<file path="config.mk">
export PLATFORM = asap7
export DESIGN_NAME = dft_stream_core_flat
export DESIGN_NICKNAME = d
export VERILOG_FILES = /design/src/rtl/dft_stream_core_pkg.sv /design/src/rtl/dft_stream_core_if.sv /design/src/rtl/dft_twiddle_rom.sv /design/src/rtl/dft_stream_core.sv /design/src/flat_wrapper.sv
export SDC_FILE = /design/constraint.sdc
export NUM_CORES = 2
export LEC_CHECK = 0
export BUFFER_PORTS_ARGS = -buffer_cell BUFx2_ASAP7_75t_R
export CORE_MARGIN = 1
export CORE_UTILIZATION = 30
export CORNER = BC
export CTS_CLUSTER_DIAMETER = 15
export DETAILED_ROUTE_END_ITERATION = 12
export PLACE_DENSITY_LB_ADDON = 0.3
export SLEW_MARGIN = 20
export SYNTH_ARGS = -nofsm -noshare
export SYNTH_HDL_FRONTEND = slang
export SYNTH_SLANG_ARGS = --single-unit
export TNS_END_PERCENT = 5
</file>
<file path="constraint.sdc">
# times in ps, capacitances in fF
create_clock -name clk -period 1700 [get_ports clk]
set_clock_uncertainty 20 [all_clocks]
set_input_delay 255 -clock clk [delete_from_list [all_inputs] [get_ports clk]]
set_output_delay 255 -clock clk [all_outputs]
set_load 2 [all_outputs]
</file>
<file path="src/rtl/dft_stream_core_pkg.sv">
// rtl/dft_stream_core_pkg.sv - shared types and helpers for the DFT stream core
package dft_pkg;

  typedef enum logic [1:0] {
    ST_LOAD = 2'd0,
    ST_CALC = 2'd1,
    ST_OUT  = 2'd2
  } dft_state_e;

  localparam logic MODE_FWD = 1'b0;
  localparam logic MODE_INV = 1'b1;

  function automatic int clog2(input int v);
    int r;
    for (r = 0; (1 << r) < v; r++) begin
    end
    return r;
  endfunction

  // Clamp a wide signed value into the signed range of a w-bit word.
  function automatic logic signed [63:0] saturate(input logic signed [63:0] x, input int w);
    logic signed [63:0] hi;
    logic signed [63:0] lo;
    hi = (64'sd1 <<< (w - 1)) - 64'sd1;
    lo = -(64'sd1 <<< (w - 1));
    if (x > hi) return hi;
    if (x < lo) return lo;
    return x;
  endfunction

endpackage

</file>
<file path="src/rtl/dft_stream_core_if.sv">
// rtl/dft_stream_core_if.sv - sample input and bin output handshake bundle
interface dft_stream_core_if #(
  parameter int W = 16
);
  logic                mode;
  logic                in_valid;
  logic                in_ready;
  logic signed [W-1:0] in_re;
  logic signed [W-1:0] in_im;
  logic                out_valid;
  logic                out_ready;
  logic signed [W-1:0] out_re;
  logic signed [W-1:0] out_im;
  logic                out_last;

  modport slave (
    input  mode, in_valid, in_re, in_im, out_ready,
    output in_ready, out_valid, out_re, out_im, out_last
  );

  modport master (
    output mode, in_valid, in_re, in_im, out_ready,
    input  in_ready, out_valid, out_re, out_im, out_last
  );
endinterface

</file>
<file path="src/rtl/dft_twiddle_rom.sv">
// rtl/dft_twiddle_rom.sv - registered cos/sin table, quantised Q1.(TW-1) at elaboration
module dft_twiddle_rom import dft_pkg::*; #(
  parameter int N  = 8,
  parameter int TW = 16
) (
  input  logic                   clk,
  input  logic [clog2(N)-1:0]    idx_i,
  output logic signed [TW-1:0]   cos_o,
  output logic signed [TW-1:0]   sin_o
);

  localparam real PI   = 3.14159265358979323846;
  localparam real SC   = 2.0 ** (TW - 1);
  localparam int  QMAX = (1 << (TW - 1)) - 1;
  localparam int  QMIN = -(1 << (TW - 1));

  logic signed [TW-1:0] cos_tab [N];
  logic signed [TW-1:0] sin_tab [N];

  // int'() rounds to nearest; cos(0) lands on 2^(TW-1) and is clamped.
  for (genvar i = 0; i < N; i++) begin : g_tab
    localparam real CR = $cos(2.0 * PI * i / N) * SC;
    localparam real SR = $sin(2.0 * PI * i / N) * SC;
    localparam int  CI = int'(CR);
    localparam int  SI = int'(SR);
    localparam int  CQ = (CI > QMAX) ? QMAX : ((CI < QMIN) ? QMIN : CI);
    localparam int  SQ = (SI > QMAX) ? QMAX : ((SI < QMIN) ? QMIN : SI);
    assign cos_tab[i] = TW'(CQ);
    assign sin_tab[i] = TW'(SQ);
  end

  always_ff @(posedge clk) begin
    cos_o <= cos_tab[idx_i];
    sin_o <= sin_tab[idx_i];
  end

endmodule

</file>
<file path="src/rtl/dft_stream_core.sv">
// rtl/dft_stream_core.sv - frame-buffered direct DFT/IDFT, one complex MAC per cycle
module dft_stream_core import dft_pkg::*; #(
  parameter int N         = 8,
  parameter int W         = 16,
  parameter int TW        = 16,
  parameter int SCALE_INV = 1
) (
  input logic             clk,
  input logic             rst_n,
  dft_stream_core_if.slave bus
);

  localparam int LOGN = clog2(N);
  localparam int PW   = W + TW;
  localparam int AW   = W + TW + LOGN + 1;
  localparam int SF   = TW - 1;
  localparam int SI   = TW - 1 + LOGN;
  localparam logic [LOGN-1:0] NM1 = LOGN'(N - 1);

  dft_state_e           state_q;
  logic [LOGN-1:0]      n_q, k_q, idx_q;
  logic                 iss_q, mac_v_q, mac_last_q, mode_q;
  logic                 in_ready_q, out_valid_q, out_last_q;
  logic signed [W-1:0]  buf_re_q [N];
  logic signed [W-1:0]  buf_im_q [N];
  logic signed [W-1:0]  xr_q, xi_q, out_re_q, out_im_q;
  logic signed [AW-1:0] acc_re_q, acc_im_q;

  logic signed [TW-1:0] cos_w, sin_w;
  logic signed [PW-1:0] p_rc, p_is, p_ic, p_rs;
  logic signed [AW-1:0] term_re_d, term_im_d, acc_re_d, acc_im_d, sh_re, sh_im;
  logic signed [W-1:0]  out_re_d, out_im_d;
  logic                 accept_in;

  // ROM output and xr_q/xi_q are both one cycle behind idx_q/n_q, so they line up.
  dft_twiddle_rom #(.N(N), .TW(TW)) u_rom (
    .clk   (clk),
    .idx_i (idx_q),
    .cos_o (cos_w),
    .sin_o (sin_w)
  );

  assign accept_in = (state_q == ST_LOAD) && bus.in_valid && in_ready_q;

  assign p_rc = PW'(xr_q) * PW'(cos_w);
  assign p_is = PW'(xi_q) * PW'(sin_w);
  assign p_ic = PW'(xi_q) * PW'(cos_w);
  assign p_rs = PW'(xr_q) * PW'(sin_w);

  assign term_re_d = (mode_q == MODE_INV) ? AW'(p_rc) - AW'(p_is) : AW'(p_rc) + AW'(p_is);
  assign term_im_d = (mode_q == MODE_INV) ? AW'(p_ic) + AW'(p_rs) : AW'(p_ic) - AW'(p_rs);
  assign acc_re_d  = acc_re_q + term_re_d;
  assign acc_im_d  = acc_im_q + term_im_d;

  assign sh_re    = (SCALE_INV != 0 && mode_q == MODE_INV) ? (acc_re_d >>> SI) : (acc_re_d >>> SF);
  assign sh_im    = (SCALE_INV != 0 && mode_q == MODE_INV) ? (acc_im_d >>> SI) : (acc_im_d >>> SF);
  assign out_re_d = W'(saturate(64'(sh_re), W));
  assign out_im_d = W'(saturate(64'(sh_im), W));

  always_ff @(posedge clk) begin
    if (accept_in) begin
      buf_re_q[n_q] <= bus.in_re;
      buf_im_q[n_q] <= bus.in_im;
    end
  end

  always_ff @(posedge clk or negedge rst_n) begin
    if (!rst_n) begin
      state_q     <= ST_LOAD;
      n_q         <= '0;
      k_q         <= '0;
      idx_q       <= '0;
      iss_q       <= 1'b0;
      mac_v_q     <= 1'b0;
      mac_last_q  <= 1'b0;
      mode_q      <= MODE_FWD;
      in_ready_q  <= 1'b0;
      out_valid_q <= 1'b0;
      out_last_q  <= 1'b0;
      out_re_q    <= '0;
      out_im_q    <= '0;
      xr_q        <= '0;
      xi_q        <= '0;
      acc_re_q    <= '0;
      acc_im_q    <= '0;
    end else begin
      case (state_q)
        ST_LOAD: begin
          in_ready_q <= 1'b1;
          if (accept_in) begin
            if (n_q == '0) mode_q <= bus.mode;
            n_q <= n_q + 1'b1;
            if (n_q == NM1) begin
              in_ready_q <= 1'b0;
              k_q        <= '0;
              idx_q      <= '0;
              acc_re_q   <= '0;
              acc_im_q   <= '0;
              iss_q      <= 1'b1;
              state_q    <= ST_CALC;
            end
          end
        end
        ST_CALC: begin
          mac_v_q    <= iss_q;
          mac_last_q <= iss_q && (n_q == NM1);
          if (iss_q) begin
            xr_q  <= buf_re_q[n_q];
            xi_q  <= buf_im_q[n_q];
            n_q   <= n_q + 1'b1;
            idx_q <= idx_q + k_q;
            if (n_q == NM1) iss_q <= 1'b0;
          end
          if (mac_v_q) begin
            acc_re_q <= acc_re_d;
            acc_im_q <= acc_im_d;
          end
          // The final term is folded straight into the registered output.
          if (mac_last_q) begin
            out_re_q    <= out_re_d;
            out_im_q    <= out_im_d;
            out_valid_q <= 1'b1;
            out_last_q  <= (k_q == NM1);
            state_q     <= ST_OUT;
          end
        end
        ST_OUT: begin
          if (bus.out_ready) begin
            out_valid_q <= 1'b0;
            out_last_q  <= 1'b0;
            if (k_q == NM1) begin
              k_q        <= '0;
              in_ready_q <= 1'b1;
              state_q    <= ST_LOAD;
            end else begin
              k_q      <= k_q + 1'b1;
              acc_re_q <= '0;
              acc_im_q <= '0;
              idx_q    <= '0;
              n_q      <= '0;
              iss_q    <= 1'b1;
              state_q  <= ST_CALC;
            end
          end
        end
        default: state_q <= ST_LOAD;
      endcase
    end
  end

  assign bus.in_ready  = in_ready_q;
  assign bus.out_valid = out_valid_q;
  assign bus.out_last  = out_last_q;
  assign bus.out_re    = out_re_q;
  assign bus.out_im    = out_im_q;

endmodule
</file>
<file path="src/flat_wrapper.sv">
// flat-port wrapper written by rule: the top's interface ports become plain ports
module dft_stream_core_flat import dft_pkg::*;
#(
  parameter int N         = 8,
  parameter int W         = 16,
  parameter int TW        = 16,
  parameter int SCALE_INV = 1
)
  (clk, rst_n, bus_mode, bus_in_valid, bus_in_re, bus_in_im, bus_out_ready, bus_in_ready, bus_out_valid, bus_out_re, bus_out_im, bus_out_last);
  dft_stream_core_if #(.W(W)) bus_i ();
  input logic clk;
  input logic rst_n;
  input wire logic [$bits(bus_i.mode)-1:0] bus_mode;
  input wire logic [$bits(bus_i.in_valid)-1:0] bus_in_valid;
  input wire logic [$bits(bus_i.in_re)-1:0] bus_in_re;
  input wire logic [$bits(bus_i.in_im)-1:0] bus_in_im;
  input wire logic [$bits(bus_i.out_ready)-1:0] bus_out_ready;
  output wire logic [$bits(bus_i.in_ready)-1:0] bus_in_ready;
  output wire logic [$bits(bus_i.out_valid)-1:0] bus_out_valid;
  output wire logic [$bits(bus_i.out_re)-1:0] bus_out_re;
  output wire logic [$bits(bus_i.out_im)-1:0] bus_out_im;
  output wire logic [$bits(bus_i.out_last)-1:0] bus_out_last;
  assign bus_i.mode = bus_mode;
  assign bus_i.in_valid = bus_in_valid;
  assign bus_i.in_re = bus_in_re;
  assign bus_i.in_im = bus_in_im;
  assign bus_i.out_ready = bus_out_ready;
  assign bus_in_ready = bus_i.in_ready;
  assign bus_out_valid = bus_i.out_valid;
  assign bus_out_re = bus_i.out_re;
  assign bus_out_im = bus_i.out_im;
  assign bus_out_last = bus_i.out_last;
  dft_stream_core #(.N(N), .W(W), .TW(TW), .SCALE_INV(SCALE_INV)) u_core (.clk(clk), .rst_n(rst_n), .bus(bus_i));
endmodule
</file>
[After elaboration in Yosys (flattened, before gate mapping)]
Memory sizes are Yosys's and may differ from the RTL's. A register that Yosys moved wholly into a read port is not among the register bits.
Cells that the tools add are included.
Operators by class
  $add $sub $neg: 9
  multiply operators: 4
  magnitude comparators: 4
  eq/ne operators: 12
  mux-type cells: 62
  bitwise gates (word level): 1
  reduce and logical (&&, ||, !) cells: 21
Operators with widths (number)
  $mux 36: 8
  $pmux 36 s3: 2
  $mul 16x16->32: 4
  $mux 16: 8
  $add 36x36->36: 2
  $add 32x32->33: 2
  $sub 32x32->33: 2
  $gt 21x16->1 const B: 2
  $lt 21x16->1 const B: 2
  $mux 20: 2
  $mux 3: 9
  $mux 1: 21
  $pmux 3 s3: 2
  $reduce_and 6->1: 2
  $ne 2x1->1 const B: 5
  $reduce_and 5->1: 2
  $reduce_and 3->1: 3
  $mux 2: 4
  $reduce_and 4->1: 2
  $add 3x1->3 const B: 2
  $eq 3x3->1 const B: 2
  $ne 2x2->1 const B: 3
  $pmux 1 s2: 3
  $pmux 2 s3: 1
  other kinds (13): 18
Word-level totals
  bits in registers: 122
  memory bits (writable): 256
  ROM bits: 256
  input port bits: 37
  output and inout port bits: 35
  logic and storage cells: 132
  memories kept: 4
Memories
  (no name shown): words 8, width 16, read ports 1, clocked after memory_dff 1, write ports 0, RTL line dft_twiddle_rom.sv:34  | sin_o <= sin_tab[idx_i];
  (no name shown): words 8, width 16, read ports 1, clocked after memory_dff 1, write ports 0, RTL line dft_twiddle_rom.sv:33  | cos_o <= cos_tab[idx_i];
  u_core.buf_im_q: words 8, width 16, read ports 1, clocked after memory_dff 1, write ports 1, RTL line dft_stream_core.sv:25  | logic signed [W-1:0] buf_im_q [N];
  u_core.buf_re_q: words 8, width 16, read ports 1, clocked after memory_dff 1, write ports 1, RTL line dft_stream_core.sv:24  | logic signed [W-1:0] buf_re_q [N];

[Longest topological paths before layout]
  word-level depth: 10
  mapped depth: 52
  gate-level depth less buffers: 45

[Hierarchy]
Synthesis repeated with hierarchy kept, for this count alone.
Unflattened totals
  cell total of the unflattened synthesis: 9002
  area, all modules: 1035.967 um^2
Modules (own cells, without submodules)
  dft_stream_core: instances 1, cells each 8939, area an instance 1028.984 um^2, seq. area each 133.028 um^2
  dft_twiddle_rom: instances 1, cells each 63, area an instance 6.984 um^2, seq. area each 2.916 um^2

[Least setup slack after synthesis]
No wires, ideal clock.
  path type: flip-flop to flip-flop
  from: register u_core.u_rom.sin_o[13]
  to: register u_core.out_im_q[11] (netlist: u_core.bus.out_im[11])
  library setup time: 14.8 ps
  data arrival time: 1282.0 ps
  data required time: 1665.2 ps
  path slack: 383.2 ps
  stages on the path, launching flop included: 53
  buffers on the path: 11
  period minus slack after synthesis: 1316.8 ps
  path through: DFFHQNx1 -> BUFx4f -> BUFx3 -> BUFx3 -> BUFx2 -> BUFx2 -> BUFx2 -> BUFx2 -> BUFx2 -> BUFx2 -> BUFx2 -> NOR2x1 -> FAx1 -> OR3x1 -> INVx1 -> NOR2x1 -> XNOR2x2 -> XOR2x2 -> [... 17 more ...] -> AOI22x1 -> OA21x2 -> MAJx2 -> MAJx2 -> AO221x1 -> AND4x1 -> AO211x2 -> AO33x2 -> OA31x2 -> OA21x2 -> AOI211x1 -> OA211x2 -> OR3x1 -> XNOR2x2 -> OA31x2 -> BUFx6f -> OA211x2 -> AO21x1
On the way
  longest elaborated chain between the ends: 10
  elaborated cells on any way between the ends: 14
  classes of those cells: 3 x add/sub; 1 x mul; 2 x order compare; 8 x mux
RTL lines
  start: declaration: RTL line dft_twiddle_rom.sv:9  | output logic signed [TW-1:0] sin_o
  $mul 16x16->32 *: RTL line dft_stream_core.sv:48  | assign p_rs = PW'(xr_q) * PW'(sin_w);
  $sub 32x32->33 / $add 32x32->33 (equally long branches): RTL line dft_stream_core.sv:51  | assign term_im_d = (mode_q == MODE_INV) ? AW'(p_ic) + AW'(p_rs) : AW'(p_ic) - AW'(p_rs);
  $mux 36 *: RTL line dft_stream_core.sv:51
  $add 36x36->36 *: RTL line dft_stream_core.sv:53  | assign acc_im_d = acc_im_q + term_im_d;
  $mux 20: RTL line dft_stream_core.sv:56  | assign sh_im = (SCALE_INV != 0 && mode_q == MODE_INV) ? (acc_im_d >>> SI) : (acc_im_d >>> SF);
  $lt 21x16->1: RTL line dft_stream_core_pkg.sv:27  | if (x < lo) return lo;
  $mux 1 (2 in a row): RTL line dft_stream_core_pkg.sv:27
  $mux 16: RTL line dft_stream_core_pkg.sv:28  | return x;
  $mux 16 *: RTL line dft_stream_core_pkg.sv:27
  end signal: assignment: RTL line dft_stream_core.sv:121  | out_im_q <= out_im_d;
  end: declaration: RTL line dft_stream_core.sv:26  | logic signed [W-1:0] xr_q, xi_q, out_re_q, out_im_q;
Mark *: on every way between the ends. The rest lies on a longest branch, timed or not. The select of a mux whose other input is x is not followed.
A chain may end at the register's enable or synchronous reset.

[Worst setup path in the final report]
  from: register u_core.xr_q[3], read port of u_core.buf_re_q
  to: register u_core.out_im_q[0] (netlist: u_core.bus.out_im[0])
On the way
  longest elaborated chain between the ends: 10
  elaborated cells on any way between the ends: 14
  classes of those cells: 3 x add/sub; 1 x mul; 2 x order compare; 8 x mux
RTL lines (RTL line)
  start: declaration: dft_stream_core.sv:26
  $mul 16x16->32 *: dft_stream_core.sv:48
  $sub 32x32->33 / $add 32x32->33 (equally long branches): dft_stream_core.sv:51
  $mux 36 *: dft_stream_core.sv:51
  $add 36x36->36 *: dft_stream_core.sv:53
  $mux 20: dft_stream_core.sv:56
  $lt 21x16->1: dft_stream_core_pkg.sv:27
  $mux 1 (2 in a row): dft_stream_core_pkg.sv:27
  $mux 16: dft_stream_core_pkg.sv:28
  $mux 16 *: dft_stream_core_pkg.sv:27
Marks and branches as above.

==> flow_metrics.tcl <==
set metrics [dict create \
    setup_viol 0 \
    synth-warning-count 1 \
    slew_headroom 0.185 \
    final_cell_mix "1388 x INVx1, 817 x NOR2x1, 715 x FAx1" \
    cts_setup_buffers 0 \
    die_x_um 59.8 \
    multi_input_area_um2 770 \
    stdcell_count 9061 \
    tightestPinTransition_ps 261 \
    drtPass1Iterations 4 \
    start_util 0.301 \
    setup_ws_ps 327 \
    finalHoldViolations 0 \
    rsz0062_at_grt "false" \
    fillCellCount 15312 \
    worst-path-buf-inv 6 \
    period_minus_slack_ps 1373 \
    seq_area_frac_synth 0.136 \
    synth_cell_types 59 \
    place_ws_ps 349 \
    rr_startpoint "u_core.xr_q[3]" \
    portBuffers 71 \
    gp_congestion 0.611 \
    netlist_instances 8524 \
    wl_m2_mm 10.8 \
    whs_endpoint "u_core.xr_q[8]" \
    wl_m4_mm 2.70 \
    placed_cells 9002 \
    r2r_slack_ps 327 \
    post-route-period-util 0.807 \
    max_stage_delay_ps 109 \
    required_ps 1737 \
    cts.reportedPaths.clkPinSlew_ps 20 \
    status "completed" \
    path_max_fanout 19 \
    clockBufferDepth 3 \
    numCtsBuffers 25 \
    start_kind "flop" \
    cp.arrival_ps 1410 \
    syn_to_final_growth_pct 2.25 \
    seqCellArea_um2 136 \
    finalMaxSlewViolations 0 \
    hold_path.startpoint "u_core.xr_q[8]" \
    final_area_um2 1020 \
    grt_pass1_wl_mm 39.4 \
    post_drt_wl_per_cell_um 2.95 \
    layout-drive-gt1-share 0.312 \
    avgSynthCellArea_um2 0.117 \
    whs_path_depth 1 \
    cp-end-kind "flop" \
    die-area_um2 3570 \
    r2r_end "u_core.bus.out_im[0]" \
    num_rows 213 \
    clock_sinks 420 \
    layout.cells.most_common "INVx1" \
    async_flop_share 0.367 \
    fmax_mhz 729 \
    maxCapViolations 0 \
    grt_max_degree 85 \
    track_usage 0.0881 \
    clockRootBuffer "BUFx16f" \
    diodes 0 \
    cts-htree-levels 1 \
    clk_latency_ps 77 \
    m3_length_mm 12.7 \
    die_h_um 59.8 \
    cpMaxStageDelayCell "DFFASRHQNx1" \
    tns_ps 0 \
    cts-resized-gates 0 \
    nets 9154 \
    dp_hpwl_mm 20.9 \
    viasPerCell 8.06 \
    ys_ff_latch 420 \
    final_antenna_net_count 0 \
    remaining_drc_errors 0 \
    cp_top_family "adder cells" \
    cp_common_cell "FAx1" \
    placed_area_um2 1000 \
    crit_type "flop to flop" \
    r2r_cells 44 \
    syn_area_um2 1000 \
    io_pins 72 \
    drt_iter0_drc 1838 \
    wl_mm 26.7 \
    grt_overflow 0 \
    core_um2 3320 \
    vias 72998 \
    grt_pass1_vias 64825 \
    cts_hold_buf 0 \
    hp-class "flop to flop" \
    ys.flop_type "DFFHQNx1" \
    cts_tree "done" \
]
-- how the worst max path moves through the flow --
| stage | from | to | slack, ps | depth (start not counted) |
|---|---|---|---|---|
| global route | u_core.xr_q[3] | u_core.bus.out_im[3] | 289 | 44 |
| detailed placement | u_core.xr_q[3] | u_core.bus.out_im[2] | 349 | 44 |
| CTS | u_core.xr_q[3] | u_core.bus.out_im[0] | 346 | 44 |
| global placement | u_core.xr_q[3] | u_core.bus.out_im[3] | 363 | 45 |
| floorplan | u_core.u_rom.sin_o[13] | u_core.bus.out_im[11] | 383 | 52 |
| finish | u_core.xr_q[3] | u_core.bus.out_im[0] | 327 | 44 |
-- layout make-up --
cell class | instances | area share
sequential | 420 | 0.133
clock inverter | 13 | 0.00323
multi-input combinational | 6254 | 0.752
tap | 641 | 0.0183
inverter | 1392 | 0.0596
tie | 154 | 0.00658
clock buffer | 32 | 0.0114
timing repair buffer | 155 | 0.0159
-- cells in the mapped netlist, drive strengths merged, types with 47 or more instances --
library cell | number | area share
AO22 | 72 | 0.0095
FA | 715 | 0.15
XNOR2 | 625 | 0.10
XOR2 | 254 | 0.041
AO21 | 691 | 0.060
AOI21 | 106 | 0.012
AND2 | 379 | 0.033
NOR2 | 820 | 0.072
OR4 | 81 | 0.0083
OA22 | 90 | 0.013
OAI22 | 68 | 0.0099
OAI21 | 167 | 0.019
AND4 | 65 | 0.0066
AND3 | 205 | 0.018
DFFASRHQN | 154 | 0.058
INV | 1392 | 0.061
OR2 | 335 | 0.029
BUF | 457 | 0.035
OR3 | 266 | 0.023
NAND2 | 288 | 0.025
NAND3 | 47 | 0.0075
OA21 | 234 | 0.024
OA211 | 143 | 0.017
MAJ | 235 | 0.031
DFFHQN | 266 | 0.077
-- registers in the layout, summed over array words and instances, names as in the netlist, 2 cells and up --
| name | cells |
|---|---|
| u_core.u_rom.cos_o | 5 |
| u_core.xr_q | 16 |
| u_core.acc_im_q | 36 |
| u_core.bus.out_re | 16 |
| u_core.n_q | 3 |
| u_core.idx_q | 3 |
| u_core.k_q | 3 |
| u_core.acc_re_q | 36 |
| u_core.bus.out_im | 16 |
| u_core.buf_re_q | 128 |
| u_core.buf_im_q | 128 |
| u_core.u_rom.sin_o | 5 |
| u_core.xi_q | 16 |
| u_core.state_q | 2 |
-- worst reg2reg max path, delay by kind of cell (launching register included) --
kind                     cells  stage delay (ps)
AND/OR/NAND/NOR              9              224
buffers and inverters        6              102
XOR/XNOR                     5              181
adder cells (fa/ha/maj)     10              380
AO/OA/AOI/OAI               14              341
flip-flops                   1              109
-- stage by stage --
stage | utilization | hold slack, ps
after global placement | 0.302 | 18.1
after floorplan | - | 17.2
final | 0.308 | 18.3
after global routing | 0.308 | 19.8
after detailed placement | 0.302 | 18.6
after CTS | 0.307 | 18.8
-- metal layers --
layer	vias to the layer above	part of all wire	track usage
M7	-	0.00026	0.000216
M6	2	0	0
M5	2	0.019	0.0102
M3	4331	0.48	0.174
M1	25772	-	-
M2	42658	0.40	0.221
M4	233	0.10	0.0237
-- cell families after synthesis --
group           synth area share
xor+xnor                   0.141
simple gates               0.234
fa+ha+maj                  0.177
flops                      0.136
other cells            0.0000437
compound gates             0.217
buf+inv                   0.0956
Power is left out: the tool's default activity adds up to more than one toggle a clock period on the data nets, which glitch-free logic cannot reach.
